File: config.mk
export PLATFORM = ihp-sg13g2
export DESIGN_NAME = fetch_unit
export DESIGN_NICKNAME = d
export VERILOG_FILES = /design/src/rtl/fetch_pkg.sv /design/src/rtl/fetch_fifo.sv /design/src/rtl/fetch_unit.sv
export SDC_FILE = /design/constraint.sdc
export NUM_CORES = 1
export LEC_CHECK = 0
export ABC_AREA = 0
export BUFFER_PORTS_ARGS = -buffer_cell sg13g2_buf_4
export CORE_MARGIN = 20
export CORE_UTILIZATION = 50
export CTS_CLUSTER_DIAMETER = 80
export DETAILED_ROUTE_END_ITERATION = 12
export PLACE_DENSITY = 0.8
export SLEW_MARGIN = 15
export SYNTH_ARGS = -nofsm -noshare
export SYNTH_HDL_FRONTEND = slang
export SYNTH_SLANG_ARGS = --single-unit
File: constraint.sdc
create_clock -name clk -period 1.7 [get_ports clk]
set_input_delay 0.17 -clock clk [delete_from_list [all_inputs] [get_ports clk]]
set_output_delay 0.17 -clock clk [all_outputs]
set_load 0.05 [all_outputs]
File: src/rtl/fetch_pkg.sv
// Shared constants and FSM state type for the instruction fetch unit.
// Build option: FETCH_HALT_EN adds the HALT state (and the halted port on fetch_unit).
package fetch_pkg;

  localparam logic [31:0] NOP_INSTR  = 32'h0000_0000;
  localparam logic [31:0] HALT_INSTR = 32'hFFFF_FFFF;

  localparam int DEF_ADDR_W = 10;
  localparam int DEF_DEPTH  = 4;

`ifdef FETCH_HALT_EN
  typedef enum logic [1:0] {
    IDLE = 2'd0,
    RUN  = 2'd1,
    HALT = 2'd2
  } fetch_state_e;
`else
  typedef enum logic [1:0] {
    IDLE = 2'd0,
    RUN  = 2'd1
  } fetch_state_e;
`endif

  // Width of an occupancy counter that must be able to hold the value depth itself
  function automatic int count_width(input int depth);
    return $clog2(depth) + 1;
  endfunction

endpackage

File: src/rtl/fetch_fifo.sv
// Small circular instruction buffer with synchronous push, pop and flush.
// Flush wins over push/pop; push into a full buffer is only accepted with a same-cycle pop.
module fetch_fifo
  import fetch_pkg::*;
#(
  parameter int DEPTH = DEF_DEPTH,
  parameter int WIDTH = 32,
  localparam int PTR_W = $clog2(DEPTH),
  localparam int CNT_W = count_width(DEPTH)
) (
  input  logic             clk,
  input  logic             rst,
  input  logic             push,
  input  logic [WIDTH-1:0] push_data,
  input  logic             pop,
  input  logic             flush,
  output logic [WIDTH-1:0] head_data,
  output logic [CNT_W-1:0] count
);

  localparam logic [CNT_W-1:0] FULL = CNT_W'(DEPTH);

  logic [WIDTH-1:0] mem_q [DEPTH];
  logic [WIDTH-1:0] mem_d [DEPTH];
  logic [PTR_W-1:0] rd_ptr_q, rd_ptr_d;
  logic [PTR_W-1:0] wr_ptr_q, wr_ptr_d;
  logic [CNT_W-1:0] count_q, count_d;
  logic             do_push;
  logic             do_pop;

  assign head_data = mem_q[rd_ptr_q];
  assign count     = count_q;

  // Next pointers, occupancy and storage contents from the push/pop/flush requests
  always_comb begin
    mem_d    = mem_q;
    rd_ptr_d = rd_ptr_q;
    wr_ptr_d = wr_ptr_q;
    count_d  = count_q;
    do_pop   = pop && (count_q != '0);
    do_push  = push && ((count_q != FULL) || do_pop);
    if (flush) begin
      rd_ptr_d = '0;
      wr_ptr_d = '0;
      count_d  = '0;
    end else begin
      if (do_push) begin
        mem_d[wr_ptr_q] = push_data;
        wr_ptr_d        = wr_ptr_q + PTR_W'(1);
      end
      if (do_pop) begin
        rd_ptr_d = rd_ptr_q + PTR_W'(1);
      end
      case ({do_push, do_pop})
        2'b10:   count_d = count_q + CNT_W'(1);
        2'b01:   count_d = count_q - CNT_W'(1);
        default: count_d = count_q;
      endcase
    end
  end

  // Pointer and count registers; reset empties the buffer
  always_ff @(posedge clk) begin
    if (!rst) begin
      rd_ptr_q <= '0;
      wr_ptr_q <= '0;
      count_q  <= '0;
    end else begin
      rd_ptr_q <= rd_ptr_d;
      wr_ptr_q <= wr_ptr_d;
      count_q  <= count_d;
    end
  end

  // Entry storage; contents are don't-care while count says they are not live
  always_ff @(posedge clk) begin
    mem_q <= mem_d;
  end

endmodule

File: src/rtl/fetch_unit.sv
// Instruction fetch unit: PC sequencing, one-cycle-latency memory requests,
// buffering of returned words and presentation of the buffer head to decode.
// Build option: FETCH_HALT_EN stops fetching after an all-ones word and adds the halted port.
module fetch_unit
  import fetch_pkg::*;
#(
  parameter int ADDR_W = DEF_ADDR_W,
  parameter int DEPTH  = DEF_DEPTH
) (
  input  logic              clk,
  input  logic              rst,
  output logic              imem_req,
  output logic [ADDR_W-1:0] imem_addr,
  input  logic [31:0]       imem_data,
  input  logic              stall,
  input  logic              redirect_valid,
  input  logic [ADDR_W-1:0] redirect_pc,
  output logic [31:0]       instruction,
  output logic              instr_valid,
  output logic [ADDR_W-1:0] instr_pc
`ifdef FETCH_HALT_EN
  ,
  output logic              halted
`endif
);

  localparam int CNT_W   = count_width(DEPTH);
  localparam int ENTRY_W = ADDR_W + 32;
  localparam logic [CNT_W:0] DEPTH_OCC = (CNT_W + 1)'(DEPTH);

  fetch_state_e      state_q, state_d;
  logic [ADDR_W-1:0] pc_q, pc_d;
  logic              inflight_q, inflight_d;
  logic [ADDR_W-1:0] inflight_pc_q, inflight_pc_d;
  logic [ADDR_W-1:0] last_pc_q, last_pc_d;

  logic              fifo_push;
  logic              fifo_pop;
  logic              fifo_flush;
  logic [ENTRY_W-1:0] head_entry;
  logic [CNT_W-1:0]  fifo_count;
  logic              fifo_empty;
  logic [CNT_W:0]    occupancy;
  logic [ADDR_W-1:0] head_pc;
  logic [31:0]       head_word;

  assign fifo_empty = (fifo_count == '0);
  assign occupancy  = {1'b0, fifo_count} + {{CNT_W{1'b0}}, inflight_q};
  assign head_word  = head_entry[31:0];
  assign head_pc    = head_entry[ENTRY_W-1:32];
  assign imem_addr  = pc_q;

`ifdef FETCH_HALT_EN
  assign halted = (state_q == HALT);
`endif

  // Each buffer entry carries the returned word tagged with the address it was fetched from
  fetch_fifo #(
    .DEPTH (DEPTH),
    .WIDTH (ENTRY_W)
  ) u_fifo (
    .clk       (clk),
    .rst       (rst),
    .push      (fifo_push),
    .push_data ({inflight_pc_q, imem_data}),
    .pop       (fifo_pop),
    .flush     (fifo_flush),
    .head_data (head_entry),
    .count     (fifo_count)
  );

  // Decode-side view: buffer head when available, otherwise a NOP bubble at the last shown PC
  always_comb begin
    instruction = NOP_INSTR;
    instr_valid = 1'b0;
    instr_pc    = last_pc_q;
    if (!fifo_empty) begin
      instruction = head_word;
      instr_valid = 1'b1;
      instr_pc    = head_pc;
    end
  end

  // Request issue, buffer control and next PC/state; a redirect overrides everything else
  always_comb begin
    state_d       = state_q;
    pc_d          = pc_q;
    inflight_d    = 1'b0;
    inflight_pc_d = inflight_pc_q;
    last_pc_d     = fifo_empty ? last_pc_q : head_pc;
    imem_req      = 1'b0;
    fifo_push     = inflight_q && !redirect_valid;
    fifo_pop      = !fifo_empty && !stall && !redirect_valid;
    fifo_flush    = redirect_valid;

    case (state_q)
      IDLE: state_d = RUN;
      RUN: begin
        if (rst && !redirect_valid && (occupancy < DEPTH_OCC)) begin
          imem_req = 1'b1;
        end
      end
`ifdef FETCH_HALT_EN
      HALT: state_d = HALT;
`endif
      default: state_d = IDLE;
    endcase

    if (imem_req) begin
      pc_d          = pc_q + ADDR_W'(1);
      inflight_d    = 1'b1;
      inflight_pc_d = pc_q;
    end

`ifdef FETCH_HALT_EN
    if (fifo_push && (imem_data == HALT_INSTR)) begin
      state_d = HALT;
    end
`endif

    if (redirect_valid) begin
      pc_d = redirect_pc;
`ifdef FETCH_HALT_EN
      if (state_q == HALT) begin
        state_d = RUN;
      end
`endif
    end
  end

  // State registers; reset drops any in-flight response and returns to IDLE at PC 0
  always_ff @(posedge clk) begin
    if (!rst) begin
      state_q       <= IDLE;
      pc_q          <= '0;
      inflight_q    <= 1'b0;
      inflight_pc_q <= '0;
      last_pc_q     <= '0;
    end else begin
      state_q       <= state_d;
      pc_q          <= pc_d;
      inflight_q    <= inflight_d;
      inflight_pc_q <= inflight_pc_d;
      last_pc_q     <= last_pc_d;
    end
  end

endmodule

== After elaboration in Yosys (flattened, before gate mapping) ==
Cells that the tools add are included.
W data, S select, Z words.
Word-level totals
  register bits: 208
  latch bits: 0
  bits in writable memories: 0
  bits in read-only memories: 0
  input port bits: 46
  output and inout port bits: 54
  memories: 0
Cells by class
  add/sub/neg operators: 6
  multiply operators: 0
  div/mod/pow operators: 0
  order comparisons: 4
  eq/ne operators: 4
  shift-type cells: 0
  mux-type cells: 16
  bitwise gates (word level): 4
  reduce and logical (&&, ||, !) cells: 19
Operators by type and width (count)
  $bwmux W168: 1
  $mux W42: 3
  $bmux W42 S2: 1
  $demux W42 S2: 1
  $mux W32: 1
  $mux W10: 3
  $add A10 B1 Y10 const B: 1
  $logic_and A1 B1 Y1: 8
  $ge A3 B3 Y1 const B: 2
  $not A2 Y3: 2
  $pmux W3 S2: 1
  $add A2 B1 Y2 const B: 2
  $add A3 B1 Y4: 1
  $eq A2 B1 Y1 const B: 2
  $lt A4 B3 Y1 const B: 1
  $mux W1: 4
  $pmux W2 S2: 1
  $reduce_bool A2 Y1: 2
  $add A3 B1 Y3 const B: 1
  $logic_not A1 Y1: 3
  $logic_not A3 Y1: 1
  $lt A3 B1 Y1 const B: 1
  $ne A3 B3 Y1 const B: 1
  $reduce_bool A3 Y1: 1
  other kinds (7): 8

== Longest topological paths before layout ==
Gate-level depths: netlist (run 1).
  word-level depth: 9
  depth in mapped cells: 8
  depth with buffers taken out: 6

== By module ==
Synthesis (run 1) repeated with hierarchy kept, for this count alone.
Unflattened totals
  cells, all modules: 666
  area, all modules: 17708.5 µm²
By module, submodules not included
  fetch_fifo: times used 1, cells an instance 470, area an instance 14515.2 µm², seq. area each 8573.0 µm²
  fetch_unit: times used 1, cells an instance 196, area an instance 3193.3 µm², seq. area each 1567.6 µm²

== Worst setup path after synthesis (run 1) ==
OpenSTA, ideal clock, no wires.
  path type: reg2out
  from: reg u_fifo.rd_ptr_q[0]
  to: out instruction[10]
  arrival: 1.122 ns
  setup slack: 0.408 ns
  cell stages (with the launch flop): 6
  buffers on the path: 3
  cells stage by stage: dfrbpq_1 -> buf_4 -> buf_4 -> buf_8 -> mux4_1 -> nor2b_1
Between the ends
  cells in the longest elaborated chain, start to end: 5
Ends and longest elaborated chain
  from (decl): RTL line fetch_fifo.sv:25  | logic [PTR_W-1:0] rd_ptr_q, rd_ptr_d;
  from (signal assigned): RTL line fetch_fifo.sv:69  | rd_ptr_q <= rd_ptr_d;
  $not A2 Y3 (implied by the code): RTL line fetch_fifo.sv:31  | assign head_data = mem_q[rd_ptr_q];
  $bmux W42 S2: RTL line fetch_fifo.sv:31
  $mux W42 (implied by the code) (2 in series): RTL line fetch_fifo.sv:31
  $mux W32: RTL line fetch_unit.sv:77  | if (!fifo_empty) begin
  to (decl): RTL line fetch_unit.sv:18  | output logic [31:0] instruction,
No other way between the ends. The select of a mux whose other input is x is not followed.

== Final worst setup path (run 1) ==
  from: reg u_fifo.rd_ptr_q[0]
  to: out instr_pc[6]
Between the ends
  cells in the longest elaborated chain, start to end: 5
Ends and longest elaborated chain
  $not A2 Y3 (implied by the code): RTL line fetch_fifo.sv:31
  $bmux W42 S2: RTL line fetch_fifo.sv:31
  $mux W42 (implied by the code) (2 in series): RTL line fetch_fifo.sv:31
  $mux W10: RTL line fetch_unit.sv:77
  to (decl): RTL line fetch_unit.sv:20  | output logic [ADDR_W-1:0] instr_pc
No other way between the ends. The select of a mux whose other input is x is not followed.

==> insert_results.sql, run 1 <==
INSERT INTO impl_metrics (metric_group, metric, value, unit) VALUES
('run_status', 'status', 'completed', ''),
('synthesis', 'synthMuxAreaShare', '27.66', '%'),
('floorplanning', 'pin_count', '100', ''),
('critical_path', 'reg2reg_slack', '0.24', 'ns'),
('place', 'port_buffer_count', '99', ''),
('power', 'powerDensity', '534.7', 'mW/mm²'),
('synthesis', 'yosys.cell_types.count', '35', ''),
('clocking', 'cts-buffers-inserted', '31', ''),
('synthesis', 'simple_gate_area_share_of_the_yosys_netlist', '6.414', '%'),
('sta', 'timing.final.hold_violations', '0', ''),
('sta', 'slew_violations', '0', ''),
('cells_and_area', 'fin_nets', '1054', ''),
('floorplanning', 'row_count', '48', ''),
('grt', 'grt_start_max_net_pins', '9', ''),
('synthesis', 'synthesis.area', '0.01759', 'mm²'),
('hold_path', 'min-delay-start', 'redirect_pc[0]', ''),
('cells_and_area', 'final_cell_mix', 'dfrbpq_1 (207), tiehi (207), mux2_1 (180)', ''),
('critical_path', 'cp_data_required_time', '1.53', 'ns'),
('sta', 'worst_pin_slew', '0.2698', 'ns'),
('grt', 'first_pass_grt_wire_length', '43290', 'µm'),
('sta', 'unrepaired_setup_endpoints_after_global_routing', 'false', ''),
('synthesis', 'yosysSeqAreaShare', '57.64', '%'),
('clocking', 'cts.path.max_buffers', '3', ''),
('power', 'irDropWorstVdd', '0.008439', 'V'),
('synthesis', 'post_synth_inst_count', '654', ''),
('critical_path', 'rr_startpoint', 'inflight_q', ''),
('route', 'dr_total_vias', '5486', ''),
('cells_and_area', 'layout-drive-gt1-share', '16.65', '%'),
('sta', 'layout_setup_ws', '0.1143', 'ns'),
('power', 'final_total_power', '11530', 'µW'),
('synthesis', 'synth_comb_area_leader', 'multiplexers', ''),
('critical_path', 'crit_path_start_kind', 'register', ''),
('critical_path', 'crit_fanout', '8', ''),
('synthesis', 'yosysTopAreaCellShare', '57.64', '%'),
('sta', 'slew-limit-headroom', '89.24', '%'),
('sta', 'setup-tns-final', '0', 'ns'),
('hold_path', 'hold_class', 'in2reg', ''),
('sta', 'timing.fmax', '0.6306', 'GHz'),
('place', 'gp_routability_congestion', '0.5211', ''),
('sta', 'clock_skew', '0.003595', 'ns'),
('sta', 'hold-worst-slack', '0.05416', 'ns'),
('grt', 'global_route.usage.metal3', '11.89', '%'),
('clocking', 'clkTransAtPathRegs', '0.03', 'ns'),
('route', 'detailedRoute.firstIterationViolations', '160', ''),
('critical_path', 'timing.critical_path.arrival', '1.42', 'ns'),
('place', 'dp.final_hpwl', '21320', 'µm'),
('hold_path', 'min_path_cells', '3', ''),
('grt', 'antenna_violations_before_repair', '0', ''),
('synthesis', 'synth.avg_cell_area', '26.90', 'µm²'),
('sta', 'post-route-period-util', '93.28', '%'),
('cells_and_area', 'utilization', '63.50', '%'),
('grt', 'globalRouteTotalUtil', '7.085', '%'),
('cells_and_area', 'syn_to_final_growth', '22.59', '%'),
('synthesis', 'synth.ff_latch_count', '207', ''),
('grt', 'first_global_vias', '6203', ''),
('synthesis', 'fraction_of_the_mapped_netlist_area_in_compound_gates', '1.979', '%'),
('critical_path', 'critical_path_class', 'reg2out', ''),
('floorplanning', 'tap_cells', '0', ''),
('place', 'dp_slack', '0.2143', 'ns'),
('sta', 'period_minus_slack', '1.586', 'ns'),
('power', 'power_leakage', '0.9334', 'µW'),
('clocking', 'cts_tree', 'done', ''),
('hold_path', 'holdPathEnd', 'imem_addr[0]', ''),
('cells_and_area', 'antenna_cells_inserted', '0', ''),
('grt', 'top_usage_layer', 'Metal2', ''),
('synthesis', 'synthDominantAreaCellType', 'dfrbpq_1', ''),
('floorplanning', 'floorplan.die.height', '227.6', 'µm'),
('critical_path', 'critical_path.reg2reg.endpoint', 'u_fifo.mem_q[139]', ''),
('route', 'postRouteAntennaNets', '0', ''),
('clocking', 'cts.sinks', '207', ''),
('route', 'drt_pass_1_iters', '4', '');
==> worst max-delay path: stages, from the launching register on <==
cell and delay (ns):
dfrbpq_1 0.27, buf_8 0.15, buf_1 0.16, mux4_1 0.27, mux2_1 0.15, buf_4 0.12
==> routing by layer <==
| layer | wire, µm | part of all wire [%] |
|---|---|---|
| Metal3 | 12740 | 46 |
| Metal4 | 224 | 0.81 |
| Metal5 | 0 | 0 |
| Metal2 | 14660 | 53 |
==> state kept, by name, summed over array words and instances, names as in the netlist <==
signal	cells
u_fifo.wr_ptr_q	2
last_pc_q	10
u_fifo.mem_q	168
imem_addr	10
inflight_pc_q	10
u_fifo.count	3
state_q	1
u_fifo.rd_ptr_q	2
inflight_q	1
==> report_power, final <==
| part | switching, µW | internal (µW) |
|---|---|---|
| clock network | 1340 | 2600 |
| logic | 235 | 397 |
| registers | 89.7 | 6870 |
==> cells by family (layout without fill, tap and decap cells) <==
| group | Yosys count | count (layout) |
|---|---|---|
| simple gates | 125 | 125 |
| mux | 222 | 222 |
| xor+xnor | 5 | 5 |
| compound gates | 35 | 35 |
| flops | 207 | 207 |
| buf+inv | 59 | 208 |
| other cells | 1 | 207 |
==> Yosys cell counts <==
cell and instances:
nor3_1 3, buf_1 7, o21ai_1 7, inv_1 8
nand3_1 10, buf_16 9, buf_8 11, nor3_2 1
a221oi_1 1, a22oi_1 5, nor4_2 1, nand2_1 22
xnor2_1 3, nand3b_1 1, tiehi 1, nor2b_2 3
and2_1 15, buf_2 14, dfrbpq_1 207, a21oi_1 18
mux2_1 180, nor2b_1 38, a21o_1 3, nor2_2 2
or3_1 1, nor4_1 2, nor2_1 16, nand4_1 2
and3_1 4, buf_4 9, xor2_1 2, nand2b_1 4
mux4_1 42, a21oi_2 1, inv_4 1
==> repair_timing <==
item / 4_1_cts / 5_1_grt
setup endpoints to repair: 1 / 13
hold buffers: 1 / 0
resized for setup: 1 / 4
setup buffers: 0 / 0
hold endpoints to repair: 1 / 0
==> stage by stage <==
stage / instance area, µm² / std cells
2_1_floorplan: 19090 / 860
4_1_cts: 21560 / 1009
6_report: 21570 / 1009
3_3_place_gp: 20140 / 974
5_1_grt: 21570 / 1009
3_5_place_dp: 20140 / 974
==> worst max-delay path by stage <==
stage          slack, ns          startpoint                 to  depth (start not counted)
6_report            0.11  u_fifo.rd_ptr_q[0]        instr_pc[6]                          5
5_1_grt            0.007  u_fifo.rd_ptr_q[0]        instr_pc[5]                          5
4_1_cts             0.05  u_fifo.rd_ptr_q[0]    instruction[26]                          5
3_5_place_dp        0.21      redirect_valid  u_fifo.mem_q[148]                          7
3_3_place_gp        0.27      redirect_valid  u_fifo.mem_q[147]                          7
2_1_floorplan       0.41  u_fifo.rd_ptr_q[0]    instruction[10]                          5
==> final cells by class <==
class | instances | area, µm²
timing repair buffer | 165 | 2063
inverter | 9 | 54.43
sequential | 207 | 10140
clock buffer | 33 | 1388
fill | 1574 | 12400
multi-input combinational | 387 | 6416
clock inverter | 1 | 5.443
tie | 207 | 1502
Note: power is estimated with default switching activity, not from simulation.
==> run 2, diff against run 1 <==
Settings changed: REMOVE_ABC_BUFFERS set to 1.
==> run 2 against run 1 <==
Sequential share of layout area fell by 0.20 points. Sequential power is essentially flat. Sequential cell count unchanged. Register-to-register slack improved by 0.03 ns. Global-route usage rose by 0.077 points. Fmax rose by 3.3%. Combinational power about the same. Power is 1.5% higher. Clock-buffer cell count is 2 higher.
==> insert_results.sql, run 2 (synthesis results as in run 1) <==
INSERT INTO impl_metrics (metric_group, metric, value, unit) VALUES
('clocking', 'postCtsHoldBufs', '0', ''),
('clocking', 'cts.root.buffer_cell', 'buf_8', ''),
('place', 'dp.final_hpwl', '20790', 'µm'),
('sta', 'slew_violations', '0', ''),
('route', 'vias_per_instance', '5.492', ''),
('cells_and_area', 'syn_to_final_growth', '23.13', '%'),
('route', 'wl_metal3', '12440', 'µm'),
('route', 'drt_pass_1_iters', '4', ''),
('floorplanning', 'floorplan.core_area', '0.03397', 'mm²'),
('cells_and_area', 'antenna_cells_inserted', '0', ''),
('cells_and_area', 'layout.cells.most_common', 'tiehi', ''),
('power', 'powerDensity', '540.5', 'mW/mm²'),
('grt', 'global_route.overflow_total', '0', ''),
('grt', 'grt_start_max_net_pins', '9', ''),
('cells_and_area', 'nFillCells', '1538', ''),
('critical_path', 'worstSetupEndpointType', 'output port', ''),
('sta', 'pins_over_their_fanout_limit', '0', ''),
('clocking', 'cts.sinks', '207', ''),
('place', 'port_buffer_count', '99', ''),
('critical_path', 'path_common_cell', 'buf_2', ''),
('floorplanning', 'die_area', '0.05179', 'mm²'),
('cells_and_area', 'registers.top_by_ff_count', 'u_fifo.mem_q', ''),
('sta', 'setup-tns-final', '0', 'ns'),
('critical_path', 'number_of_cells_on_the_critical_path', '5', ''),
('floorplanning', 'row_count', '48', ''),
('grt', 'antenna_violations_before_repair', '0', ''),
('critical_path', 'critical_path_cell_with_the_highest_stage_delay', 'dfrbpq_1', ''),
('run_status', 'status', 'completed', ''),
('critical_path', 'critical_path_class', 'reg2out', ''),
('hold_path', 'min_path_cells', '2', ''),
('route', 'detail_route.wl_per_cell', '27.28', 'µm'),
('critical_path', 'cp_data_required_time', '1.53', 'ns'),
('critical_path', 'crit_fanout', '8', ''),
('route', 'detailedRoute.firstIterationViolations', '200', ''),
('grt', 'first_global_vias', '6444', ''),
('route', 'route.final.wire_length', '27560', 'µm'),
('critical_path', 'crit_path_start_kind', 'register', ''),
('floorplanning', 'die_w', '227.6', 'µm'),
('critical_path', 'crit_path_cell_chain', 'buf_2 -> buf_2 -> mux4_1 -> nor2b_1 -> buf_4', ''),
('critical_path', 'timing.critical_path.arrival', '1.36', 'ns'),
('floorplanning', 'initial_cell_density_of_the_core', '51.80', '%'),
('clocking', 'cts_tree', 'done', ''),
('route', 'wl_metal2', '14960', 'µm'),
('place', 'gp_routability_congestion', '0.5149', ''),
('clocking', 'ctsHtreeMaxLevel', '2', ''),
('cells_and_area', 'fin_nets', '1054', ''),
('sta', 'setup_viol_count_final', '0', ''),
('clocking', 'clk_latency', '0.30', 'ns'),
('clocking', 'cts.path.max_buffers', '3', ''),
('critical_path', 'critical_path_buf_inv_count', '3', ''),
('sta', 'post-route-period-util', '90.29', '%'),
('power', 'power_leakage', '0.9350', 'µW'),
('place', 'dpl_cell_area', '0.02019', 'mm²'),
('sta', 'period_minus_slack', '1.535', 'ns'),
('cells_and_area', 'layout-drive-gt1-share', '17.13', '%'),
('floorplanning', 'tap_cells', '0', ''),
('sta', 'clock_skew', '0.006073', 'ns'),
('route', 'postRouteAntennaNets', '0', ''),
('critical_path', 'critical-path-top-delay-family', 'buffers and inverters', ''),
('sta', 'timing.fmax', '0.6515', 'GHz'),
('grt', 'first_pass_grt_wire_length', '43770', 'µm'),
('clocking', 'clkTransAtPathRegs', '0.03', 'ns'),
('power', 'irDropWorstVdd', '0.006005', 'V'),
('critical_path', 'timing.critical_path.slowest_cell_delay', '0.27', 'ns'),
('floorplanning', 'pin_count', '100', ''),
('flow_run', 'timing.max_cap.violations', '0', ''),
('cells_and_area', 'final_design_area_no_fill', '0.02166', 'mm²'),
('clocking', 'cts-buffers-inserted', '32', ''),
('sta', 'worst_pin_slew', '0.2361', 'ns'),
('sta', 'unrepaired_setup_endpoints_after_global_routing', 'false', ''),
('grt', 'globalRouteTotalUtil', '7.162', '%'),
('critical_path', 'worst_r2r_path_depth', '6', ''),
('sta', 'hold-worst-slack', '0.06079', 'ns'),
('cells_and_area', 'final_cell_mix', 'tiehi (207), dfrbpq_1 (206), mux2_1 (180)', ''),
('floorplanning', 'floorplan.die.height', '227.6', 'µm'),
('route', 'maxUsedRoutingLayer', 'Metal4', ''),
('cells_and_area', 'largest_register_ff_count', '168', ''),
('route', 'drt_drc_violations_left', '0', ''),
('hold_path', 'hold_class', 'in2reg', ''),
('sta', 'timing.final.hold_violations', '0', ''),
('sta', 'slew-limit-headroom', '90.58', '%'),
('power', 'final_total_power', '11710', 'µW'),
('route', 'dr_total_vias', '5547', ''),
('route', 'metal4_length', '154', 'µm');
==> run 2: power by group <==
part	internal, µW	switching (µW)
sequential	6870	89.0
combinational	396	235
clock	2720	1390
==> run 2: repair_timing <==
item	CTS	global route
setup endpoints to repair	17	15
setup buffers	0	0
resized for setup	2	3
==> run 2: path summary, 6_finish.rpt <==
| path | slack [ns] | from | to |
|---|---|---|---|
| max | 0.17 | u_fifo.rd_ptr_q[1] | instruction[4] |
| min | 0.06 | rst | last_pc_q[4] |
| max reg2reg | 0.27 | u_fifo.count[0] | u_fifo.mem_q[139] |
| min reg2reg | 0.31 | u_fifo.mem_q[136] | u_fifo.mem_q[136] |
==> run 2: routing by layer <==
layer / track usage [%] / vias up
Metal1: - / 3058
Metal2: 17.56 / 2450
Metal3: 11.71 / 39
Metal4: 0 / 0
Metal5: 0 / -
==> run 2: area by class of cell <==
| type | instances | area (µm²) | area share [%] |
|---|---|---|---|
| sequential | 207 | 10140 | 46.82 |
| clock inverter | 1 | 5.443 | 0.02513 |
| timing repair buffer | 164 | 2079 | 9.598 |
| tie | 207 | 1502 | 6.935 |
| clock buffer | 35 | 1457 | 6.725 |
| multi-input combinational | 387 | 6423 | 29.65 |
| inverter | 9 | 54.43 | 0.2513 |
==> run 2: metrics by stage <==
step                      std cells  utilization [%]  setup slack (ns)
after CTS                      1010            63.77           0.03980
after detailed placement        974            59.43            0.2661
final                          1010            63.78            0.1651
after global placement          974            59.43            0.3043
after global routing           1010            63.78          0.008195
after floorplan                 810                -           -0.7514
